$ cat src/rtl/alu_issue.sv
// ALU issue stage: decodes ALU select/operands and buffers beats in a
// two-entry skid buffer (output entry O plus skid entry S).
`default_nettype none

module alu_issue (
  input  logic        clk,
  input  logic        rst_n,
  input  logic        flush,
  input  logic        in_valid,
  output logic        in_ready,
  input  logic [1:0]  alu_op,
  input  logic [5:0]  funct,
  input  logic [31:0] rs_data,
  input  logic [31:0] rt_data,
  input  logic [15:0] imm16,
  input  logic        alu_src,
  input  logic [4:0]  dest_in,
  output logic        out_valid,
  input  logic        out_ready,
  output logic [3:0]  alu_sel,
  output logic [31:0] alu_a,
  output logic [31:0] alu_b,
  output logic [4:0]  dest_out
);

  localparam int PW = 73;

  logic [3:0]    dec_sel;
  logic [31:0]   dec_b;
  logic [PW-1:0] in_word;
  logic [PW-1:0] o_data, s_data, o_data_nx, s_data_nx;
  logic          o_valid, s_valid, rdy;
  logic          o_valid_nx, s_valid_nx;
  logic          acc, iss;

  always_comb begin
    dec_sel = 4'b1000;
    case (alu_op)
      2'b00: dec_sel = 4'b0010;
      2'b01: dec_sel = 4'b0110;
      2'b11: dec_sel = 4'b0001;
      default: begin
        case (funct)
          6'b100000: dec_sel = 4'b0010;
          6'b100010: dec_sel = 4'b0110;
          6'b100100: dec_sel = 4'b0000;
          6'b100101: dec_sel = 4'b0001;
          6'b100110: dec_sel = 4'b1110;
          6'b100111: dec_sel = 4'b1111;
          6'b101010: dec_sel = 4'b0111;
          default:   dec_sel = 4'b1000;
        endcase
      end
    endcase
  end

  // OR-immediate zero-extends; every other immediate form sign-extends.
  always_comb begin
    dec_b = rt_data;
    if (alu_src) begin
      if (alu_op == 2'b11) dec_b = {16'h0000, imm16};
      else                 dec_b = {{16{imm16[15]}}, imm16};
    end
  end

  assign in_word = {dec_sel, rs_data, dec_b, dest_in};
  assign acc     = in_valid & rdy;
  assign iss     = o_valid & out_ready;

  always_comb begin
    o_valid_nx = o_valid;
    s_valid_nx = s_valid;
    o_data_nx  = o_data;
    s_data_nx  = s_data;
    if (flush) begin
      o_valid_nx = 1'b0;
      s_valid_nx = 1'b0;
    end else if (iss && s_valid) begin
      o_data_nx  = s_data;
      s_valid_nx = 1'b0;
    end else if (acc && (!o_valid || iss)) begin
      o_data_nx  = in_word;
      o_valid_nx = 1'b1;
    end else if (acc) begin
      s_data_nx  = in_word;
      s_valid_nx = 1'b1;
    end else if (iss) begin
      o_valid_nx = 1'b0;
    end
  end

  // rdy mirrors !s_valid but stays low throughout reset.
  always_ff @(posedge clk or negedge rst_n) begin
    if (!rst_n) begin
      o_valid <= 1'b0;
      s_valid <= 1'b0;
      rdy     <= 1'b0;
      o_data  <= '0;
      s_data  <= '0;
    end else begin
      o_valid <= o_valid_nx;
      s_valid <= s_valid_nx;
      rdy     <= ~s_valid_nx;
      o_data  <= o_data_nx;
      s_data  <= s_data_nx;
    end
  end

  assign in_ready  = rdy;
  assign out_valid = o_valid;
  assign {alu_sel, alu_a, alu_b, dest_out} = o_data;

endmodule

`default_nettype wire

$ cat config.mk
export PLATFORM = asap7
export DESIGN_NAME = alu_issue
export DESIGN_NICKNAME = d
export VERILOG_FILES = /design/src/rtl/alu_issue.sv
export SDC_FILE = /design/constraint.sdc
export NUM_CORES = 1
export LEC_CHECK = 0
export BUFFER_PORTS_ARGS = -buffer_cell BUFx2_ASAP7_75t_R
export CAP_MARGIN = 20
export CORE_MARGIN = 0.5
export CORE_UTILIZATION = 50
export CORNER = BC
export DETAILED_ROUTE_END_ITERATION = 12
export PLACE_DENSITY = 0.83
export SYNTH_ARGS = -nofsm -noshare
export SYNTH_HDL_FRONTEND = slang
export SYNTH_SLANG_ARGS = --single-unit
$ cat constraint.sdc
# times in ps, capacitances in fF
create_clock -name clk -period 240 [get_ports clk]
set_input_delay 12 -clock clk [delete_from_list [all_inputs] [get_ports clk]]
set_output_delay 12 -clock clk [all_outputs]
set_load 1 [all_outputs]
### Word-level counts from Yosys, hierarchy flattened

Cells that the tools add are included.
W data, S select, Z words.

| word-level totals | value |
|---|---|
| output and inout port bits | 75 |
| register bits | 149 |
| bits of input ports | 99 |
| logic and storage cells | 47 |

| operators by class | value |
|---|---|
| muxes and demuxes | 15 |
| eq/ne operators | 11 |
| reduce and logical (&&, ||, !) cells | 10 |
| bitwise logic cells | 6 |

Operators by type and width:

| operator | number |
|---|---|
| $mux W73 | 2 |
| $mux W32 | 2 |
| $eq A6 B6 Y1 const B | 7 |
| $pmux W4 S7 | 1 |
| $pmux W4 S3 | 1 |
| $mux W1 | 9 |
| $not A1 Y1 | 4 |
| $reduce_and A4 Y1 | 1 |
| $ne A3 B2 Y1 const B | 1 |
| $reduce_and A3 Y1 | 1 |
| $reduce_bool A3 Y1 | 1 |
| $and A1 B1 Y1 | 2 |
| $eq A2 B1 Y1 const B | 1 |
| $eq A2 B2 Y1 const B | 1 |
| $logic_and A1 B1 Y1 | 2 |
| $logic_not A2 Y1 | 1 |
| $ne A2 B2 Y1 const B | 1 |
| $reduce_and A2 Y1 | 1 |
| $reduce_bool A2 Y1 | 1 |
| $logic_not A1 Y1 | 1 |
| $logic_or A1 B1 Y1 | 1 |

### Longest topological paths before layout

Gate-level depths: netlist of run 1.

| logic depth | value |
|---|---|
| depth in word-level cells | 7 |
| mapped depth | 7 |
| mapped depth without buffers | 5 |

### Least setup slack after synthesis of run 1

Ideal clock, no wire load.

| timing path | value |
|---|---|
| path kind | register -> register |
| start | register o_valid, in the netlist out_valid |
| end | register s_data[41] |
| setup slack | 50.7 ps |
| required time | 225.3 ps |
| arrival time | 174.5 ps |
| library setup time | 14.7 ps |
| path buffers | 3 |
| clock period less this slack | 189.3 ps |
| cell stages (with the launch flop) | 7 |
| cell sequence | DFFASRHQNx1 NOR2x1 AND4x1 BUFx2 BUFx3 BUFx3 AO21x1 |

| between the ends | value |
|---|---|
| cells in the longest elaborated chain, start to end | 5 |
| elaborated cells between the ends (all ways) | 8 |
| those cells by class | bitwise: 3; reduce/logical: 5 |

Ends and longest elaborated chain:

| element | line | text |
|---|---|---|
| start: declaration | 32 | `logic o_valid, s_valid, rdy;` |
| start signal: assignment | 101 | `o_valid <= o_valid_nx;` |
| $and A1 B1 Y1 / $logic_not A1 Y1 (equally long branches) | 68, 81 |  |
| $logic_or A1 B1 Y1 | 81 | `end else if (acc && (!o_valid \|\| iss)) begin` |
| $logic_and A1 B1 Y1 | 81 |  |
| $not A1 Y1 (no source line) | n/a |  |
| $reduce_and A4 Y1 (no source line) * | n/a |  |
| end signal: assignment | 105 | `s_data <= s_data_nx;` |
| end: declaration | 31 | `logic [PW-1:0] o_data, s_data, o_data_nx, s_data_nx;` |

Mark *: on every way between the ends. The rest lies on a longest branch, timed or not.
A chain may end at the register's enable or synchronous reset.

### Worst setup path after layout of run 1

| timing path | value |
|---|---|
| start | register o_valid, in the netlist out_valid |
| end | register o_data[42] |

| between the ends | value |
|---|---|
| cells in the longest elaborated chain, start to end | 5 |
| elaborated cells between the ends (all ways) | 8 |
| those cells by class | mux: 1; bitwise: 1; reduce/logical: 6 |

Ends and longest elaborated chain:

| element | line | text |
|---|---|---|
| $and A1 B1 Y1 / $logic_not A1 Y1 (equally long branches) | 68, 81 |  |
| $logic_or A1 B1 Y1 | 81 |  |
| $logic_and A1 B1 Y1 | 81 |  |
| $reduce_bool A2 Y1 (no source line) | n/a |  |
| $reduce_and A2 Y1 (no source line) | n/a |  |
| end signal: assignment | 104 | `o_data <= o_data_nx;` |
| end: declaration | 31 |  |

Several ways; a longest one is shown, not always the timed one.

==> results of run 1 <==
[metrics by stage]
| step | hold WS [ps] | area [um^2] | worst slack, ps |
|---|---|---|---|
| 4_1_cts | -19.5 | 153 | 21.6 |
| 6_report | 2.41 | 155 | 16.2 |
| 2_1_floorplan | -4.90 | 116 | 50.7 |
| 3_5_place_dp | 26.6 | 130 | 33.2 |
| 3_3_place_gp | 26.1 | 130 | 34.8 |
| 5_1_grt | 0.263 | 155 | 11.1 |
[critical path: stages (launching register included)]
cell,delay (ps)
DFFASRHQNx1,62
INVx5,9
AOI22x1,14
NOR3x1,17
BUFx3,31
OA211x2,48
AOI21x1,10
[layer usage]
metal	routed length [um]	up-vias	part of all wire
M1	-	3456	-
M2	831	4843	0.33
M3	1340	691	0.53
M4	247	145	0.098
M5	97	2	0.039
M6	0	0	0
M7	0	-	0
[kinds of logic after synthesis]
| family | synth area share |
|---|---|
| AOI/OAI and AO/OA | 0.256 |
| DFF | 0.517 |
| buffers and inverters | 0.0835 |
| other | 0.000400 |
| and+or+nand+nor | 0.144 |
[synth_stat cells, types with 3 or more instances]
cell type / n / share of area
AND2x2: 20 / 0.016
NAND2x1: 103 / 0.082
NOR2x1: 39 / 0.031
INVx1: 87 / 0.035
DFFASRHQNx1: 149 / 0.52
BUFx2: 32 / 0.021
AND3x1: 4 / 0.0032
BUFx6f: 4 / 0.0053
OA21x2: 37 / 0.035
AO21x2: 20 / 0.019
AOI21x1: 39 / 0.042
AO21x1: 88 / 0.070
BUFx4f: 3 / 0.0032
BUFx3: 15 / 0.012
OA211x2: 72 / 0.077
[sequential cells by signal, indices dropped and copies added, names as in the netlist]
register	cells
s_data	73
out_valid	1
s_valid	1
o_data	73
in_ready	1
[what timing repair did]
item | in CTS | in global routing
setup buffers | 0 | 0
endpoints found under the hold margin | 187 | 25
hold buffers | 236 | 31
[area by class of cell]
cell class | instances | area, um^2 | share of cell area
multi-input combinational | 442 | 43.7 | 0.282
inverter | 90 | 4.02 | 0.0260
tap | 108 | 3.15 | 0.0203
clock inverter | 13 | 1.97 | 0.0127
clock buffer | 19 | 3.78 | 0.0244
tie | 149 | 6.52 | 0.0421
timing repair buffer | 467 | 35.3 | 0.228
sequential | 149 | 56.5 | 0.365
[how the worst max path moves through the flow]
stage	depth (start not counted)	to	startpoint
after floorplan	6	s_data[41]	out_valid
after global placement	6	o_data[43]	out_valid
after detailed placement	6	o_data[7]	out_valid
after CTS	5	s_data[10]	out_valid
after global routing	5	s_data[10]	out_valid
final	6	o_data[42]	out_valid
[power groups by stage]
stage / combinational (uW) / sequential, uW / clock (uW)
floorplan: 483 / 1270 / 0
global placement: 663 / 1290 / 0
detailed placement: 673 / 1290 / 0
CTS: 823 / 1270 / 914
global route: 884 / 1280 / 943
finish: 846 / 1270 / 906
==> impl_metrics.toml, run 1 <==
[sta]
rsz0062_at_grt = "false"
timing.final.max_slew_violations = 0
tightest_slew_ps = 157
fin_worst_skew_ps = 4.84
max_freq_mhz = 4470
period_share = 0.933
fin_setup_tns_ps = 0
hold_violations = 0
setup_viol = 0
relSlewSlack = 0.508
fin_crit_ps = 224

[setup_path]
reg2reg_to = "o_data[42]"
rrSetupSlack_ps = 16
cp-end-kind = "register"
crit_path_start_kind = "register"
regToRegStartpoint = "out_valid"
r2r_cells = 6
cp.arrival_ps = 270
worstPathRequired_ps = 286
worstPathMaxFanout = 41
crit_type = "reg2reg"

[synthesis]
synth_cell_type_count = 33
avgSynthCellArea_um2 = 0.148
synth-main-ff-cell = "DFFASRHQNx1"
ys_warn_count = 1
syn-cell-area_um2 = 109
async_flop_share = 1.00
ys_ff_latch = 149
syn-instance-count = 738
ys_seq_area_frac = 0.517

[grt]
grtUsagem3 = 0.265
grt-ovfl-total = 0
gr-usage-all-layers = 0.125
busiest_layer = "M2"
grt_max_degree = 43
grt_pass1_vias = 8685
grt_pass1_wl_um = 4060
use_m4 = 0.0244
m2_usage = 0.287

[finish]
final_cells = 1437
nNetsFinal = 1415
mostFrequentLayoutCells = "BUFx2 (439), DFFASRHQNx1 (149), TIEHIx1 (149), NAND2x1 (103), AO21x1 (88)"
mostFrequentLayoutCell = "BUFx2"
fill_cells = 967
final_core_util = 0.721
drive_gt1_frac = 0.496
antenna-diode-count = 0
layout-area-overhead-vs-synth_pct = 41.7

[route]
wire_per_inst_um = 1.75
drt-pass1-iter-count = 4
routed_wl_um = 2520
vias = 9137
postRouteAntennaNets = 0
drtIter0Drc = 239
drcViolationCount = 0
post_drt_via_cell_ratio = 6.36

[hold_path]
hp-start = "imm16[7]"
whs_path_depth = 5
hold_path_class = "in2reg"
holdPathEnd = "s_data[12]"

[floorplan]
die_h_um = 15.8
coreArea_um2 = 215
rows = 54
die-area_um2 = 249
chipWidth_um = 15.8
start_util = 0.508
io_pins = 174

[placed_design]
dp_cells = 1138
port-buffer-count = 173
gp_congestion = 0.519
dpl.hpwl_um = 1530

[pwr]
swShare = 0.306
pwr-share-comb = 0.279
p_leak_uw = 0.0788
pwr-share-clk = 0.299
p_sw_uw = 927
p_per_area_nw_per_um2 = 19500
p_int_uw = 2100
seqPwrFrac = 0.421
ir_worst_vdd_v = 0.00649
p_total_uw = 3030

[job]
cap_violations = 0

[clock_network]
clk_latency_ps = 64
clk_pin_slew_worst_paths_ps = 14
clock-sinks = 149
ctsHtreeMaxLevel = 4
cts_buffers = 17
cts-root-buf = "BUFx4"
clockBufferDepth = 2
cts_tree = "done"
cts_resized = 0

[status]
status = "completed"
Note: power is estimated with default switching activity, not from simulation.
==> run 2, diff against run 1 <==
--- a/config.mk
+++ b/config.mk
@@ -7,11 +7,13 @@
 export LEC_CHECK = 0
 export BUFFER_PORTS_ARGS = -buffer_cell BUFx2_ASAP7_75t_R
 export CAP_MARGIN = 20
+export CELL_PAD_IN_SITES_DETAIL_PLACEMENT = 1
+export CELL_PAD_IN_SITES_GLOBAL_PLACEMENT = 1
 export CORE_MARGIN = 0.5
-export CORE_UTILIZATION = 50
+export CORE_UTILIZATION = 45
 export CORNER = BC
 export DETAILED_ROUTE_END_ITERATION = 12
-export PLACE_DENSITY = 0.83
+export PLACE_DENSITY = 0.9
 export SYNTH_ARGS = -nofsm -noshare
 export SYNTH_HDL_FRONTEND = slang
 export SYNTH_SLANG_ARGS = --single-unit
==> run 2 against run 1 <==
Compared with the run above: first-iteration DRC count shrank 25%; global-route usage increased by 0.70 points; hold slack got worse by 0.12 ps; register-to-register slack got worse by 6 ps; total power is 1.1% higher; wire length up 21%; critical endpoint is now o_data[44].
==> impl_metrics.toml, run 2 (same netlist as run 1, synthesis figures left out) <==
[floorplan]
io_pins = 174
start_util = 0.458
coreArea_um2 = 239
die_h_um = 16.6
rows = 57
die-area_um2 = 275
chipWidth_um = 16.6

[sta]
fin_crit_ps = 230
rsz0062_at_grt = "false"
setup_viol = 0
worst_slack_ps = 10.2
fin_setup_tns_ps = 0
hold_violations = 0
tightest_slew_ps = 100
fin_worst_skew_ps = 5.07
relSlewSlack = 0.687
timing.final.max_slew_violations = 0
timing.hold.ws_ps = 2.29
period_share = 0.957
max_freq_mhz = 4350

[grt]
grt-ovfl-total = 0
grt_max_degree = 54
gr-usage-all-layers = 0.132
grt_pass1_vias = 9337
grt_pass1_wl_um = 4730

[route]
drcViolationCount = 0
drtIter0Drc = 179
wl_m4_um = 206
vias = 9346
drt-pass1-iter-count = 4
dr_wl_m3_um = 1750
post_drt_via_cell_ratio = 6.55
postRouteAntennaNets = 0
wl_m2_um = 998
routed_wl_um = 3050
wire_per_inst_um = 2.14

[setup_path]
worstPathMaxFanout = 38
crit_type = "reg2reg"
cp-end-kind = "register"
cp.arrival_ps = 276
crit_path_start_kind = "register"
worstPathRequired_ps = 286

[hold_path]
hold_path_class = "in2reg"

[clock_network]
cts_buffers = 17
cts_resized = 0
clk_pin_slew_worst_paths_ps = 15
cts-root-buf = "BUFx4"
clk_latency_ps = 63
cts_tree = "done"
ctsHtreeMaxLevel = 4
clock-sinks = 149
clockBufferDepth = 2

[finish]
drive_gt1_frac = 0.489
mostFrequentLayoutCell = "BUFx2"
nNetsFinal = 1398
final_core_util = 0.644
antenna-diode-count = 0
fill_cells = 1834
mostFrequentLayoutCells = "BUFx2 (424), DFFASRHQNx1 (149), TIEHIx1 (149), NAND2x1 (103), AO21x1 (88)"
post-route-cell-area_um2 = 154
reg.largest.list = "o_data: 73 flops, s_data: 73 flops"
layout-area-overhead-vs-synth_pct = 40.6

[placed_design]
pre_cts_ws_ps = 31.6
gp_congestion = 0.526
port-buffer-count = 173
dpl_cell_area_um2 = 130
dpl.hpwl_um = 1650

[pwr]
p_leak_uw = 0.0777
ir_worst_vdd_v = 0.00696
p_per_area_nw_per_um2 = 19900

[status]
status = "completed"

[job]
cap_violations = 0
==> run 2: layout make-up <==
type                    instances  area (um^2)  share of cell area
well taps                     114         3.32              0.0216
tie cells                     149         6.52              0.0424
repair buffers                450         33.8               0.220
clock inverters                13         1.95              0.0127
flip-flops and latches        149         56.5               0.368
multi-input cells             442         43.7               0.284
clock buffers                  19         3.83              0.0250
inverters                      90         4.02              0.0262
==> run 2: worst paths after layout <==
check / startpoint / to / slack, ps / depth (start not counted)
max in group asynchronous: rst_n / o_data[70] / 194 / 5
min in group asynchronous: rst_n / o_data[69] / 3 / 5
worst min register to register: o_data[47] / o_data[47] / 40 / 1
worst max-delay path: out_valid / o_data[44] / 10 / 6
worst max register to register: out_valid / o_data[44] / 10 / 6
worst min-delay path: imm16[11] / s_data[16] / 2 / 5
==> run 2: where the power goes <==
part | switching [uW] | internal (uW)
Clock | 431 | 490
Sequential | 163 | 1120
Combinational | 362 | 492
Total | 956 | 2100
==> run 2: critical path, cell delays in order (launching register included) <==
cell and delay, ps:
DFFASRHQNx1 63, INVx5 9, AOI22x1 14, NOR3x1 17
BUFx3 26, OA211x2 51, AOI21x1 11
==> run 2: repair_timing <==
item	4_1_cts	5_1_grt
setup buffers	0	0
hold buffers	238	14
endpoints found under the hold margin	191	11
==> run 2: through the flow <==
stage               cells  total power, uW
floorplan             886             1760
global placement     1142             1950
detailed placement   1142             1970
CTS                  1412             3020
global route         1426             3140
finish               1426             3060
==> run 2: per-layer routing <==
layer  vias to the layer above  GRT usage  share of wire
M1                        3422          -              -
M2                        5188      0.268           0.33
M3                         587      0.311           0.57
M4                         145     0.0241          0.068
M5                           2     0.0331          0.031
M6                           2          0              0
M7                           -          0        0.00033
